<file path="config.mk">
export PLATFORM = asap7
export DESIGN_NAME = seq_divider
export DESIGN_NICKNAME = d
export VERILOG_FILES = /design/src/rtl/seq_divider.sv
export SDC_FILE = /design/constraint.sdc
export NUM_CORES = 1
export LEC_CHECK = 0
export BUFFER_PORTS_ARGS = -buffer_cell BUFx2_ASAP7_75t_R
export CORE_UTILIZATION = 35
export CORNER = WC
export DETAILED_ROUTE_END_ITERATION = 10
export PLACE_DENSITY = 0.62
export SLEW_MARGIN = 20
export SYNTH_ARGS = -nofsm -noshare
export SYNTH_HDL_FRONTEND = slang
export SYNTH_SLANG_ARGS = --single-unit
</file>
<file path="constraint.sdc">
# times in ps, capacitances in fF
create_clock -name clk -period 970 [get_ports clk]
set_input_delay 97 -clock clk [delete_from_list [all_inputs] [get_ports clk]]
set_output_delay 97 -clock clk [all_outputs]
set_load 1 [all_outputs]
</file>
<file path="src/rtl/seq_divider.sv">
// Iterative unsigned restoring divider: one quotient bit per clock, MSB first.
// The dividend shift register doubles as the quotient accumulator as its bits are consumed.
module seq_divider #(
    parameter int size = 16
) (
    input  logic            clk,
    input  logic            rst,
    input  logic            start,
    input  logic [size-1:0] dividend,
    input  logic [size-1:0] divisor,
    output logic            busy,
    output logic            done,
    output logic [size-1:0] quotient,
    output logic [size-1:0] remainder,
    output logic            div_by_zero
);

    localparam int cw = $clog2(size + 1);

    typedef enum logic [1:0] {
        IDLE = 2'd0,
        RUN  = 2'd1,
        DONE = 2'd2
    } state_t;

    state_t          state, state_nx;
    logic [size-1:0] shift_reg, shift_nx;
    logic [size-1:0] divisor_reg, divisor_nx;
    logic [size-1:0] part_rem, part_rem_nx;
    logic [size-1:0] quotient_nx, remainder_nx;
    logic [size-1:0] diff;
    logic [size:0]   trial;
    logic [cw-1:0]   count, count_nx;
    logic            dbz_nx;
    logic            q_bit;

    // The partial remainder is always below the divisor, so size bits hold it
    // between steps; only the shifted trial value needs the extra bit.
    always_comb begin
        trial = {part_rem, shift_reg[size-1]};
        q_bit = (trial >= {1'b0, divisor_reg});
        diff  = trial[size-1:0] - divisor_reg;
    end

    always_comb begin
        state_nx     = state;
        shift_nx     = shift_reg;
        divisor_nx   = divisor_reg;
        part_rem_nx  = part_rem;
        count_nx     = count;
        quotient_nx  = quotient;
        remainder_nx = remainder;
        dbz_nx       = div_by_zero;
        case (state)
            IDLE, DONE: begin
                state_nx = IDLE;
                if (start) begin
                    shift_nx    = dividend;
                    divisor_nx  = divisor;
                    part_rem_nx = '0;
                    count_nx    = '0;
                    if (divisor == '0) begin
                        state_nx     = DONE;
                        quotient_nx  = '1;
                        remainder_nx = dividend;
                        dbz_nx       = 1'b1;
                    end else begin
                        state_nx = RUN;
                    end
                end
            end
            RUN: begin
                shift_nx    = {shift_reg[size-2:0], q_bit};
                part_rem_nx = q_bit ? diff : trial[size-1:0];
                count_nx    = count + cw'(1);
                if (count == cw'(size - 1)) begin
                    state_nx     = DONE;
                    quotient_nx  = {shift_reg[size-2:0], q_bit};
                    remainder_nx = part_rem_nx;
                    dbz_nx       = 1'b0;
                end
            end
            default: state_nx = IDLE;
        endcase
    end

    always_ff @(posedge clk or posedge rst) begin
        if (rst) begin
            state       <= IDLE;
            shift_reg   <= '0;
            divisor_reg <= '0;
            part_rem    <= '0;
            count       <= '0;
            quotient    <= '0;
            remainder   <= '0;
            div_by_zero <= 1'b0;
        end else begin
            state       <= state_nx;
            shift_reg   <= shift_nx;
            divisor_reg <= divisor_nx;
            part_rem    <= part_rem_nx;
            count       <= count_nx;
            quotient    <= quotient_nx;
            remainder   <= remainder_nx;
            div_by_zero <= dbz_nx;
        end
    end

    assign busy = (state == RUN);
    assign done = (state == DONE);

endmodule

</file>
# == Word level (Yosys, flattened, before mapping) ==
# Cells that the tools add are included.
# word_totals
out_inout_bits,35
regBits,88
# op_classes
n_reduce_logical,7
n_mux,23
add_sub_neg,2
eq_ne,6
n_lt_le_gt_ge,1
# op_table
operator,n
$mux 16,9
$pmux 16 s2,4
$ge 17x16->1,1
$logic_not 16->1,1
$sub 16x16->16,1
$pmux 5 s2,1
$mux 2,3
$add 5x1->5 const B,1
$eq 5x4->1 const B,1
$mux 5,1
$ne 2x2->1 const B,2
$pmux 2 s2,1
$reduce_and 2->1,2
$reduce_and 4->1,1
$mux 1,3
$eq 2x1->1 const B,1
$eq 2x2->1 const B,1
$logic_not 2->1,1
$ne 2x1->1 const B,1
$pmux 1 s2,1
$reduce_bool 2->1,1
$reduce_or 2->1,1

# == Depth between registers and ports, before layout ==
# Gate-level depths: netlist of the first run.
# logic_depth
word_depth,4
mapped_depth,11

# == Least setup slack after synthesis of the first run ==
# OpenSTA, ideal clock, no wires.
# synth_path
kind,reg2reg
startpoint,register divisor_reg[5]
endpoint,register part_rem[1]
period_less_slack_ps,579.5
path_slack_ps,390.5
setup_time_ps,33.3
required_ps,936.7
stages_incl_launch_ff,12
t_arrival_ps,546.2
cell_sequence,DFFASRHQNx1 -> XNOR2x1 -> AND2x2 -> AO32x1 -> OA211x2 -> OA211x2 -> BUFx6f -> NOR2x1 -> BUFx3 -> AO21x1 -> AO32x1 -> BUFx2
# synth_between
elab_chain_cells,3
# synth_rtl
item,line_no,text
start: declaration,28,"logic [size-1:0] divisor_reg, divisor_nx;"
start signal: assignment,100,divisor_reg <= divisor_nx;
$ge 17x16->1,41,"q_bit = (trial >= {1'b0, divisor_reg});"
$mux 16,74,part_rem_nx = q_bit ? diff : trial[size-1:0];
$pmux 16 s2,54,case (state)
end signal: assignment,101,part_rem <= part_rem_nx;
end: declaration,29,"logic [size-1:0] part_rem, part_rem_nx;"
# No other way between the ends.
# A chain may end at the register's enable or synchronous reset.

# == Worst setup path after layout of the first run ==
# layout_path
startpoint,register state[0]
endpoint,output port busy
# layout_between
elab_chain_cells,1
# layout_rtl
item,line_no,text
start: declaration,26,"state_t state, state_nx;"
start signal: assignment,98,state <= state_nx;
$eq 2x1->1,109,assign busy = (state == RUN);
end: declaration,11,"output logic busy,"
# No other way between the ends.

==> impl_metrics.csv, run 1 <==
group,metric,value,unit
final_layout,diodes_inserted,0,
pwr,power.density,6230,nW/um^2
placed_design,gp_congestion,0.553,
route,detailroute.wirelength.m3,833,um
synthesis,ys_types,41,
sta,achievable-frequency,1.50,GHz
min_path,hp-class,"primary input to async pin",
final_layout,regArea,33.4,um^2
sta,layout_worst_path_cycle_share,0.688,
floorplanning,floorplan.die.width,16.9,um
clocking,post_cts.repair.setup_buffers,0,
global_routing,via_count_of_the_first_global_routing_pass,5165,
clocking,clock_latency_on_the_worst_skew_pair,99,ps
clocking,cts_sinks,88,
floorplanning,core_area,216,um^2
global_routing,grt_start_max_net_pins,65,
global_routing,groute.usage.overall,0.0773,
synthesis,postSynthCellCount,533,
sta,relSlewSlack,0.316,
synthesis,avgSynthCellArea,0.145,um^2
clocking,root_buffer,"BUFx4_ASAP7_75t_R",
critical_path,arrival,571,ps
critical_path,cp.required,873,ps
route,via_per_inst,7.20,
sta,timing.setup.tns,0,ps
synthesis,ys_seq_elements,88,
floorplanning,ioPinCount,70,
clocking,clock_path_buffers,2,
route,wirelength_m2,725,um
job,maxCapViolCount,0,
final_layout,layout_cell_share_with_drive_strength_beyond_1,0.355,
route,m4WireLength,192,um
floorplanning,dieHeight,16.9,um
critical_path,setup.worst_path.end_class,"output port",
global_routing,first_pass_grt_wire_length,2.79,mm
pwr,vdd_drop_max,1520,uV
synthesis,area_of_the_mapped_netlist,77.2,um^2
route,route.detailed.drc,0,
floorplanning,start_util,0.358,
global_routing,global_route.overflow_total,0,
pwr,fin_total_pwr,0.562,mW
final_layout,fill_cells,1122,
synthesis,warning_count_from_the_yosys_run,1,
clocking,tritoncts,"built",
critical_path,cp-start-kind,"register",
floorplanning,floorplan.die_area,284,um^2
route,routed_wl,1.80,mm
critical_path,critPathMaxFanout,24,
route,wire_length_per_cell,2.27,um
route,routed-via-count,5713,
sta,setup_repair_after_global_routing_missed_its_margin,"no",
run_status,run_status,"complete, no violations",
final_layout,multi_input_area,38.8,um^2
placed_design,detailed_place.area,87.4,um^2
route,drt_first_iter_violations,134,
clocking,cts_bufs_inserted,9,
final_layout,num-nets-final,716,
clocking,htreeDepth,3,
route,routed_antenna_nets,0,
synthesis,yosysSeqAreaShare,0.432,
critical_path,crit_type,"register to output port",
sta,clock_skew,8.49,ps
route,detailedRoute.firstPassIterationCount,4,
sta,tightest_slew,219,ps
clocking,worst_setup_hold_path_clk_slew,43,ps
sta,setup_viol,0,
pwr,static-leakage-power,845,nW
route,route.top_layer_used,"M5",
sta,time_the_worst_path_needs_with_i_o_delays_and_setup,668,ps
clocking,cts.hold.buffers_added,0,
final_layout,flow.area_growth_from_synthesis,16.9,%
final_layout,fin_area,90.3,um^2
floorplanning,rows,54,
sta,drv_slew,0,
clocking,postCtsResizedCells,0,
sta,hold_viol_final,0,
placed_design,port-buffer-count,69,
placed_design,hpwlAfterDp,1.31,mm
[worst paths after layout]
| check | to | depth (start not counted) | from | slack [ps] |
|---|---|---|---|---|
| max | busy | 5 | state[0]$_DFFE_PP0P_ | 302 |
| min | quotient[13]$_DFFE_PP0P_ | 2 | rst | 10 |
| max reg2reg | remainder[10]$_DFFE_PP0P_ | 8 | divisor_reg[5]$_DFFE_PP0P_ | 304 |
| min reg2reg | quotient[6]$_DFFE_PP0P_ | 1 | shift_reg[5]$_DFFE_PP0P_ | 83 |
| max in group asynchronous | remainder[13]$_DFFE_PP0P_ | 3 | rst | 806 |
| min in group clk | divisor_reg[9]$_DFFE_PP0P_ | 2 | divisor[9] | 26 |
[critical path, stage by stage, from the launching register on]
cell                     delay (ps)
DFFASRHQNx1_ASAP7_75t_R         109
INVx1_ASAP7_75t_R                85
NAND2x1_ASAP7_75t_R              40
INVx2_ASAP7_75t_R                79
BUFx2_ASAP7_75t_R               100
BUFx2_ASAP7_75t_R                51
[cells by family (layout without fill, tap and decap cells)]
group | Yosys count | count (layout) | share of synthesized area
AO/OA/AOI/OAI | 183 | 183 | 0.272
XOR/XNOR | 25 | 25 | 0.0530
buffers and inverters | 90 | 155 | 0.0648
AND/OR/NAND/NOR | 141 | 141 | 0.168
flip-flops | 88 | 88 | 0.432
other | 1 | 88 | 0.000566
adder cells (fa/ha/maj) | 5 | 5 | 0.00944
[synth_stat cells, drive strengths merged]
cell | number | share of area
AND2 | 24 | 0.029
AND3 | 32 | 0.036
AND4 | 4 | 0.0055
AO21 | 28 | 0.032
AO22 | 13 | 0.022
AO221 | 4 | 0.0079
AO32 | 15 | 0.023
AOI21 | 30 | 0.045
AOI22 | 1 | 0.0019
AOI221 | 1 | 0.0026
BUF | 31 | 0.031
DFFASRHQN | 88 | 0.43
FA | 1 | 0.0026
INV | 59 | 0.033
MAJ | 4 | 0.0068
NAND2 | 37 | 0.042
NAND3 | 1 | 0.0021
NOR2 | 9 | 0.010
NOR3 | 2 | 0.0042
OA21 | 42 | 0.056
OA211 | 24 | 0.036
OA22 | 8 | 0.015
OA222 | 1 | 0.0023
OA31 | 3 | 0.0085
OAI21 | 11 | 0.017
OAI22 | 2 | 0.0038
OR2 | 16 | 0.019
OR3 | 10 | 0.011
OR4 | 3 | 0.0040
OR5 | 3 | 0.0045
TIEHI | 1 | 0.00057
XNOR2 | 18 | 0.039
XOR2 | 7 | 0.015
[through the flow]
stage                     utilization  cells  setup slack (ps)  hold WS [ps]
after global routing            0.418    793               275          2.21
after CTS                       0.414    789               304          24.3
after floorplan                     -    620               391          80.2
final                           0.418    793               302          9.55
after global placement          0.405    773               310          83.5
after detailed placement        0.405    773               311          85.3
[metal layers]
metal / vias up / GRT usage
M1: 2053 / -
M2: 3253 / 0.198
M3: 362 / 0.142
M4: 45 / 0.0215
M5: 0 / 0.0187
M6: 0 / 0
M7: - / 0
[cell type report]
type | instances | area share
tap | 108 | 0.0349
clock inverter | 6 | 0.00921
sequential | 88 | 0.370
multi-input combinational | 354 | 0.430
tie | 88 | 0.0426
clock buffer | 10 | 0.0124
inverter | 59 | 0.0292
timing repair buffer | 80 | 0.0720
[power by group]
group,total [mW],switching [mW],leakage (nW),internal [mW]
registers,0.185,0.0386,228,0.147
logic,0.325,0.153,588,0.171
clock network,0.0524,0.0326,29.6,0.0198
[cell usage in the layout (no fill, tap or decap), types with 8 or more instances in the layout]
master                   instances
OR3x1_ASAP7_75t_R               10
AOI21x1_ASAP7_75t_R             30
BUFx4_ASAP7_75t_R                9
NOR2x1_ASAP7_75t_R               9
OA21x2_ASAP7_75t_R              42
AO22x1_ASAP7_75t_R              13
TIEHIx1_ASAP7_75t_R             88
DFFASRHQNx1_ASAP7_75t_R         88
OA22x2_ASAP7_75t_R               8
BUFx2_ASAP7_75t_R               76
OA211x2_ASAP7_75t_R             24
NAND2x1_ASAP7_75t_R             37
OR2x2_ASAP7_75t_R               13
AND3x1_ASAP7_75t_R              32
OAI21x1_ASAP7_75t_R             11
XNOR2x2_ASAP7_75t_R             12
INVx1_ASAP7_75t_R               57
AO21x1_ASAP7_75t_R              27
AND2x2_ASAP7_75t_R              22
AO32x1_ASAP7_75t_R              15
(Power assumes the default switching activity.)
==> inputs of run 2 (changes only) <==
--- a/config.mk
+++ b/config.mk
@@ -5,6 +5,7 @@
 export SDC_FILE = /design/constraint.sdc
 export NUM_CORES = 1
 export LEC_CHECK = 0
+export ABC_AREA = 1
 export BUFFER_PORTS_ARGS = -buffer_cell BUFx2_ASAP7_75t_R
 export CORE_UTILIZATION = 35
 export CORNER = WC
==> constraint.sdc (replaced) <==
# times in ps, capacitances in fF
create_clock -name clk -period 700 [get_ports clk]
set_input_delay 70 -clock clk [delete_from_list [all_inputs] [get_ports clk]]
set_output_delay 70 -clock clk [all_outputs]
set_load 1 [all_outputs]
==> run 2 against run 1 <==
Net effect: area after synthesis rose by 12%; sequential share of layout area decreased by 3.8 points; critical path depth is 6 higher; via count increased by 5.5%; setup slack got worse by 180 ps; routed wire length rose by 4.3%; global-route usage is 0.46 points lower; core utilization decreased by 0.095 points; synthesized cell count rose by 22%; cell area is 11% higher.
==> impl_metrics.csv, run 2 <==
group,metric,value,unit
run_status,run_status,"complete, no violations",
clocking,htreeDepth,3,
sta,drv_slew,0,
clocking,tritoncts,"built",
placed_design,hpwlAfterDp,1.46,mm
global_routing,global_route.overflow_total,0,
sta,setup_repair_after_global_routing_missed_its_margin,"no",
synthesis,yosysSeqAreaShare,0.386,
route,detailedRoute.firstPassIterationCount,4,
critical_path,cp-start-kind,"register",
critical_path,worstReg2RegEnd,"remainder[4]$_DFFE_PP0P_",
route,drt_first_iter_violations,73,
critical_path,crit_path_max_incr_delay,131,ps
global_routing,via_count_of_the_first_global_routing_pass,5603,
critical_path,cp.required,789,ps
clocking,clock_latency_on_the_worst_skew_pair,97,ps
critical_path,critical_path.slowest_cell,"DFFASRHQNx1_ASAP7_75t_R",
synthesis,yosysMostFrequentCell,"INVx1_ASAP7_75t_R",
final_layout,fill_cells,1257,
synthesis,area_of_the_mapped_netlist,86.5,um^2
sta,setup_viol,0,
final_layout,flow.area_growth_from_synthesis,16.4,%
route,route.detailed.drc,0,
sta,timing.setup.tns,0,ps
sta,layout_worst_path_cycle_share,0.830,
global_routing,groute.usage.overall,0.0727,
critical_path,r2r.worst_path.cells,11,
synthesis,ys_types,32,
synthesis,synth_top_cell_area_share,0.386,
placed_design,dp_cells,900,
synthesis,postSynthCellCount,649,
critical_path,worst_setup_path_endpoint,"remainder[4]$_DFFE_PP0P_",
critical_path,critPathMaxFanout,8,
synthesis,warning_count_from_the_yosys_run,1,
critical_path,ff2ff_setup_slack,119,ps
synthesis,fraction_of_registers_with_async_set_reset,1.00,
floorplanning,ioPinCount,70,
final_layout,layout_cell_share_with_drive_strength_beyond_1,0.222,
route,routed_antenna_nets,0,
synthesis,synth-main-ff-cell,"DFFASRHQNx1_ASAP7_75t_R",
global_routing,grt_start_max_net_pins,64,
placed_design,gp_congestion,0.551,
final_layout,layout.cells.most_common,"INVx1_ASAP7_75t_R",
critical_path,timing.critical_path.cells,"XOR2x2 -> NOR2x2 -> NAND2x2 -> NOR2x2 -> INVx2 -> AOI21x1 -> OAI21x1 -> BUFx6f -> NOR2x2 -> AOI21x1 -> AOI21x1",
critical_path,setup.worst_path.end_class,"register",
clocking,worst_setup_hold_path_clk_slew,45,ps
final_layout,num-nets-final,851,
synthesis,synth_commonest_cells,"INVx1_ASAP7_75t_R, DFFASRHQNx1_ASAP7_75t_R, NAND2x1_ASAP7_75t_R",
critical_path,cpLargestDelayFamily,"compound AO/OA/AOI/OAI gates",
critical_path,cp_num_buf_inv,2,
clocking,post_cts.repair.setup_buffers,0,
sta,relSlewSlack,0.365,
critical_path,crit_type,"register to register",
sta,post_route_setup_slack,119,ps
floorplanning,core_area,241,um^2
job,maxCapViolCount,0,
min_path,hp-class,"primary input to register",
route,via_per_inst,6.46,
final_layout,layout_common_cells,"INVx1_ASAP7_75t_R, BUFx2_ASAP7_75t_R, DFFASRHQNx1_ASAP7_75t_R, TIEHIx1_ASAP7_75t_R, NAND2x1_ASAP7_75t_R",
clocking,cts_bufs_inserted,9,
clocking,cts_sinks,88,
clocking,cts.hold.buffers_added,9,
sta,time_the_worst_path_needs_with_i_o_delays_and_setup,581,ps
sta,hold-worst-slack,4.26,ps
global_routing,first_pass_grt_wire_length,2.92,mm
floorplanning,rows,57,
clocking,root_buffer,"BUFx4_ASAP7_75t_R",
critical_path,cp_num_cells,11,
synthesis,yosys-top-cells-area,"DFFASRHQNx1_ASAP7_75t_R, AOI21x1_ASAP7_75t_R, NAND2x1_ASAP7_75t_R, NOR2x1_ASAP7_75t_R, INVx1_ASAP7_75t_R",
sta,tightest_slew,203,ps
synthesis,ys_seq_elements,88,
placed_design,pre_cts_ws,127,ps
floorplanning,start_util,0.359,
floorplanning,dieHeight,17.7,um
final_layout,diodes_inserted,0,
route,routed_wl,1.88,mm
clocking,clock_path_buffers,2,
floorplanning,floorplan.die.width,17.7,um
critical_path,r2r-start,"divisor_reg[11]$_DFFE_PP0P_",
critical_path,crit_start,"divisor_reg[11]$_DFFE_PP0P_",
placed_design,port-buffer-count,69,
route,routed-via-count,6030,
clocking,postCtsResizedCells,0,
final_layout,layoutNonFillerInstCount,934,
synthesis,avgSynthCellArea,0.133,um^2
sta,hold_viol_final,0,
route,wire_length_per_cell,2.01,um
floorplanning,floorplan.die_area,314,um^2
critical_path,arrival,670,ps
synthesis,synth.largest_area_cell,"DFFASRHQNx1_ASAP7_75t_R",
sta,clock_skew,8.12,ps
sta,achievable-frequency,1.72,GHz
## run 2: cell count changes after synthesis, sizes merged, moves of 16 or more
cell,change
OAI21,+24
AND2,-20
OA211,-24
OR2,-16
OA21,-39
NAND2,+47
NOR2,+80
AOI21,+40
INV,+54
## run 2: worst min-delay path: stages
cell	delay [ps]
BUFx2_ASAP7_75t_R	27
AOI21x1_ASAP7_75t_R	18
AOI21x1_ASAP7_75t_R	16
## run 2: final cells by class
cell class	instances	area [um^2]	area share
tap	114	3.32	0.0330
sequential	88	33.4	0.331
inverter	113	5.18	0.0514
tie	88	3.85	0.0382
multi-input combinational	416	45.4	0.452
clock buffer	11	1.20	0.0119
clock inverter	5	0.481	0.00478
timing repair buffer	99	7.80	0.0775
## run 2: worst min-delay path by stage
stage / start / endpoint / slack (ps) / cells after the start
6_report: dividend[12] / remainder[12]$_DFFE_PP0P_ / 4 / 3
2_1_floorplan: div_by_zero$_DFFE_PP0P_ / div_by_zero$_DFFE_PP0P_ / 80 / 1
3_5_place_dp: div_by_zero$_DFFE_PP0P_ / div_by_zero$_DFFE_PP0P_ / 83 / 1
4_1_cts: divisor[14] / divisor_reg[14]$_DFFE_PP0P_ / 0.1 / 2
5_1_grt: dividend[3] / remainder[3]$_DFFE_PP0P_ / 0.1 / 3
3_3_place_gp: shift_reg[4]$_DFFE_PP0P_ / quotient[5]$_DFFE_PP0P_ / 83 / 1
## run 2: metal layers
layer,GRT usage,routed length (um),vias to the layer above
M5,0.0181,47,0
M2,0.176,802,3431
M4,0.0172,103,45
M7,0,0,-
M1,-,-,2308
M3,0.144,922,246
M6,0,0,0
## run 2: logic make-up (layout without fill, tap and decap cells)
group           after synthesis  after routing  synth area share
other cells                   1             88          0.000506
xor+xnor                     30             30            0.0556
simple gates                210            210             0.235
compound gates              174            174             0.231
flops                        88             88             0.386
fa+ha+maj                     2              2           0.00388
buf+inv                     144            228            0.0882
## run 2: stage by stage
| step | utilization | instance area [um^2] |
|---|---|---|
| 2_1_floorplan | - | 90.3 |
| 3_3_place_gp | 0.403 | 97.1 |
| 3_5_place_dp | 0.403 | 97.1 |
| 4_1_cts | 0.413 | 99.5 |
| 5_1_grt | 0.418 | 101 |
| 6_report | 0.418 | 101 |
Power of run 2 is not shown: default switching activity piles up to over one toggle a cycle in this logic, so the estimate is an artifact.
==> inputs of run 3 (changes only) <==
--- a/config.mk
+++ b/config.mk
@@ -5,7 +5,7 @@
 export SDC_FILE = /design/constraint.sdc
 export NUM_CORES = 1
 export LEC_CHECK = 0
-export ABC_AREA = 1
+export ABC_AREA = 0
 export BUFFER_PORTS_ARGS = -buffer_cell BUFx2_ASAP7_75t_R
 export CORE_UTILIZATION = 35
 export CORNER = WC
==> constraint.sdc (replaced) <==
# times in ps, capacitances in fF
create_clock -name clk -period 560 [get_ports clk]
set_input_delay 56 -clock clk [delete_from_list [all_inputs] [get_ports clk]]
set_output_delay 56 -clock clk [all_outputs]
set_load 1 [all_outputs]
==> run 3 against run 2 <==
Net effect: cell count decreased by 8.5%; the run now ends with setup timing unresolved; critical endpoint is now remainder[7]$_DFFE_PP0P_; register-to-register slack worse by 120 ps; fmax up 3.4%; critical path depth shrank 3; sequential share of layout area rose by 2.1 points; critical path type unchanged; non-clock buffer count increased by 41; largest cell class unchanged; flip-flop and latch count stayed put.
==> impl_metrics.csv, run 3 (synthesis gave the netlist of run 1 again) <==
group,metric,value,unit
run_status,run_status,"complete, but fails checks",
run_status,failing_checks,"setup timing",
route,drt_first_iter_violations,159,
final_layout,layout.cells.most_common,"BUFx2_ASAP7_75t_R",
global_routing,grt_start_max_net_pins,60,
critical_path,r2r.worst_path.cells,8,
route,via_per_inst,7.00,
placed_design,pre_cts_ws,-11.0,ps
sta,layout_worst_path_cycle_share,1.00,
clocking,cts_bufs_inserted,9,
sta,post_route_setup_slack,-1.75,ps
global_routing,via_count_of_the_first_global_routing_pass,5375,
final_layout,multi_input_area,39.2,um^2
min_path,hp-class,"primary input to async pin",
clocking,htreeDepth,3,
sta,hold-worst-slack,1.38,ps
floorplanning,core_area,216,um^2
critical_path,setup.worst_path.end_class,"register",
final_layout,diodes_inserted,0,
route,wirelength_m2,727,um
floorplanning,floorplan.die_area,284,um^2
final_layout,layout_cell_share_with_drive_strength_beyond_1,0.416,
final_layout,fill_cells,1057,
placed_design,gp_congestion,0.564,
job,maxCapViolCount,0,
global_routing,groute.usage.overall,0.0799,
route,detailedRoute.firstPassIterationCount,4,
route,routed_wl,1.86,mm
sta,relSlewSlack,0.261,
floorplanning,rows,54,
route,wire_length_per_cell,2.17,um
clocking,tritoncts,"built",
route,route.detailed.drc,0,
route,detailroute.wirelength.m3,897,um
sta,drv_slew,0,
route,routed-via-count,5983,
pwr,static-leakage-power,908,nW
clocking,worst_setup_hold_path_clk_slew,43,ps
global_routing,global_route.overflow_total,0,
sta,hold_viol_final,0,
final_layout,num-nets-final,778,
critical_path,cp.required,628,ps
global_routing,first_pass_grt_wire_length,2.89,mm
critical_path,crit_type,"register to register",
critical_path,worstReg2RegEnd,"remainder[7]$_DFFE_PP0P_",
sta,clock_skew,7.50,ps
route,routed_antenna_nets,0,
critical_path,arrival,630,ps
floorplanning,dieHeight,16.9,um
placed_design,hpwlAfterDp,1.38,mm
route,route.top_layer_used,"M5",
critical_path,ff2ff_setup_slack,-2,ps
final_layout,regArea,33.4,um^2
pwr,vdd_drop_max,2800,uV
floorplanning,floorplan.die.width,16.9,um
sta,tightest_slew,236,ps
critical_path,cp-start-kind,"register",
final_layout,flow.area_growth_from_synthesis,22.5,%
route,m4WireLength,173,um
pwr,power.density,10800,nW/um^2
floorplanning,start_util,0.358,
clocking,cts_sinks,88,
sta,achievable-frequency,1.78,GHz
critical_path,r2r-start,"part_rem[5]$_DFFE_PP0P_",
critical_path,critPathMaxFanout,10,
clocking,clock_path_buffers,2,
final_layout,finalCoreUtilization,0.438,
sta,time_the_worst_path_needs_with_i_o_delays_and_setup,562,ps
final_layout,layout_common_cells,"BUFx2_ASAP7_75t_R, DFFASRHQNx1_ASAP7_75t_R, TIEHIx1_ASAP7_75t_R, INVx1_ASAP7_75t_R, OA21x2_ASAP7_75t_R",
floorplanning,ioPinCount,70,
placed_design,port-buffer-count,69,
sta,setup_viol,1,
clocking,clock_latency_on_the_worst_skew_pair,97,ps
sta,setup_repair_after_global_routing_missed_its_margin,"yes",
clocking,root_buffer,"BUFx4_ASAP7_75t_R",
## run 3: worst max-delay path by stage
stage | start | end | depth (start not counted)
5_1_grt | part_rem[5]$_DFFE_PP0P_ | part_rem[14]$_DFFE_PP0P_ | 9
3_3_place_gp | divisor_reg[6]$_DFFE_PP0P_ | remainder[7]$_DFFE_PP0P_ | 8
6_report | part_rem[5]$_DFFE_PP0P_ | remainder[7]$_DFFE_PP0P_ | 8
3_5_place_dp | divisor_reg[6]$_DFFE_PP0P_ | remainder[11]$_DFFE_PP0P_ | 8
4_1_cts | part_rem[5]$_DFFE_PP0P_ | part_rem[0]$_DFFE_PP0P_ | 9
2_1_floorplan | divisor_reg[5]$_DFFE_PP0P_ | remainder[12]$_DFFE_PP0P_ | 10
## run 3: worst max-delay path, cell delays in order (launching register included)
cell and delay [ps]:
DFFASRHQNx1_ASAP7_75t_R 119, XNOR2x1_ASAP7_75t_R 51, AND2x2_ASAP7_75t_R 40, AO32x1_ASAP7_75t_R 46
OA211x2_ASAP7_75t_R 55, OA211x2_ASAP7_75t_R 77, NOR2x2_ASAP7_75t_R 48, AND3x1_ASAP7_75t_R 53
OA31x2_ASAP7_75t_R 43
## run 3: routing by layer
layer  up-vias  track usage
M1        2183            -
M2        3355        0.196
M3         384        0.156
M4          61       0.0177
M5           0       0.0214
M6           0            0
M7           -            0
## run 3: what timing repair did
item | 4_1_cts | 5_1_grt
hold endpoints to repair | 15 | 0
resized for setup | 1 | 8
setup buffers | 6 | 2
pin swaps | 0 | 14
hold buffers | 15 | 0
gates cloned | 2 | 0
setup endpoints to repair | 17 | 24
## run 3: where the power goes
group | internal (mW) | switching [mW]
registers | 0.254 | 0.0577
logic | 0.334 | 0.292
clock network | 0.0330 | 0.0534
total | 0.621 | 0.403
## run 3: final cells by class
type                    instances  share of cell area
flip-flops and latches         88               0.353
repair buffers                140               0.111
clock buffers                  11              0.0123
clock inverters                 5             0.00725
tie cells                      88              0.0407
multi-input cells             356               0.415
well taps                     108              0.0333
inverters                      59              0.0281
## run 3: stage by stage
step	setup TNS, ps	power [mW]	instances	instance area (um^2)
2_1_floorplan	-95.6	0.803	620	81.2
3_3_place_gp	0	0.912	814	90.5
3_5_place_dp	-69.0	0.919	814	90.5
4_1_cts	-8.50	1.02	853	94.3
5_1_grt	-52.7	1.06	855	94.6
6_report	-1.75	1.03	855	94.6
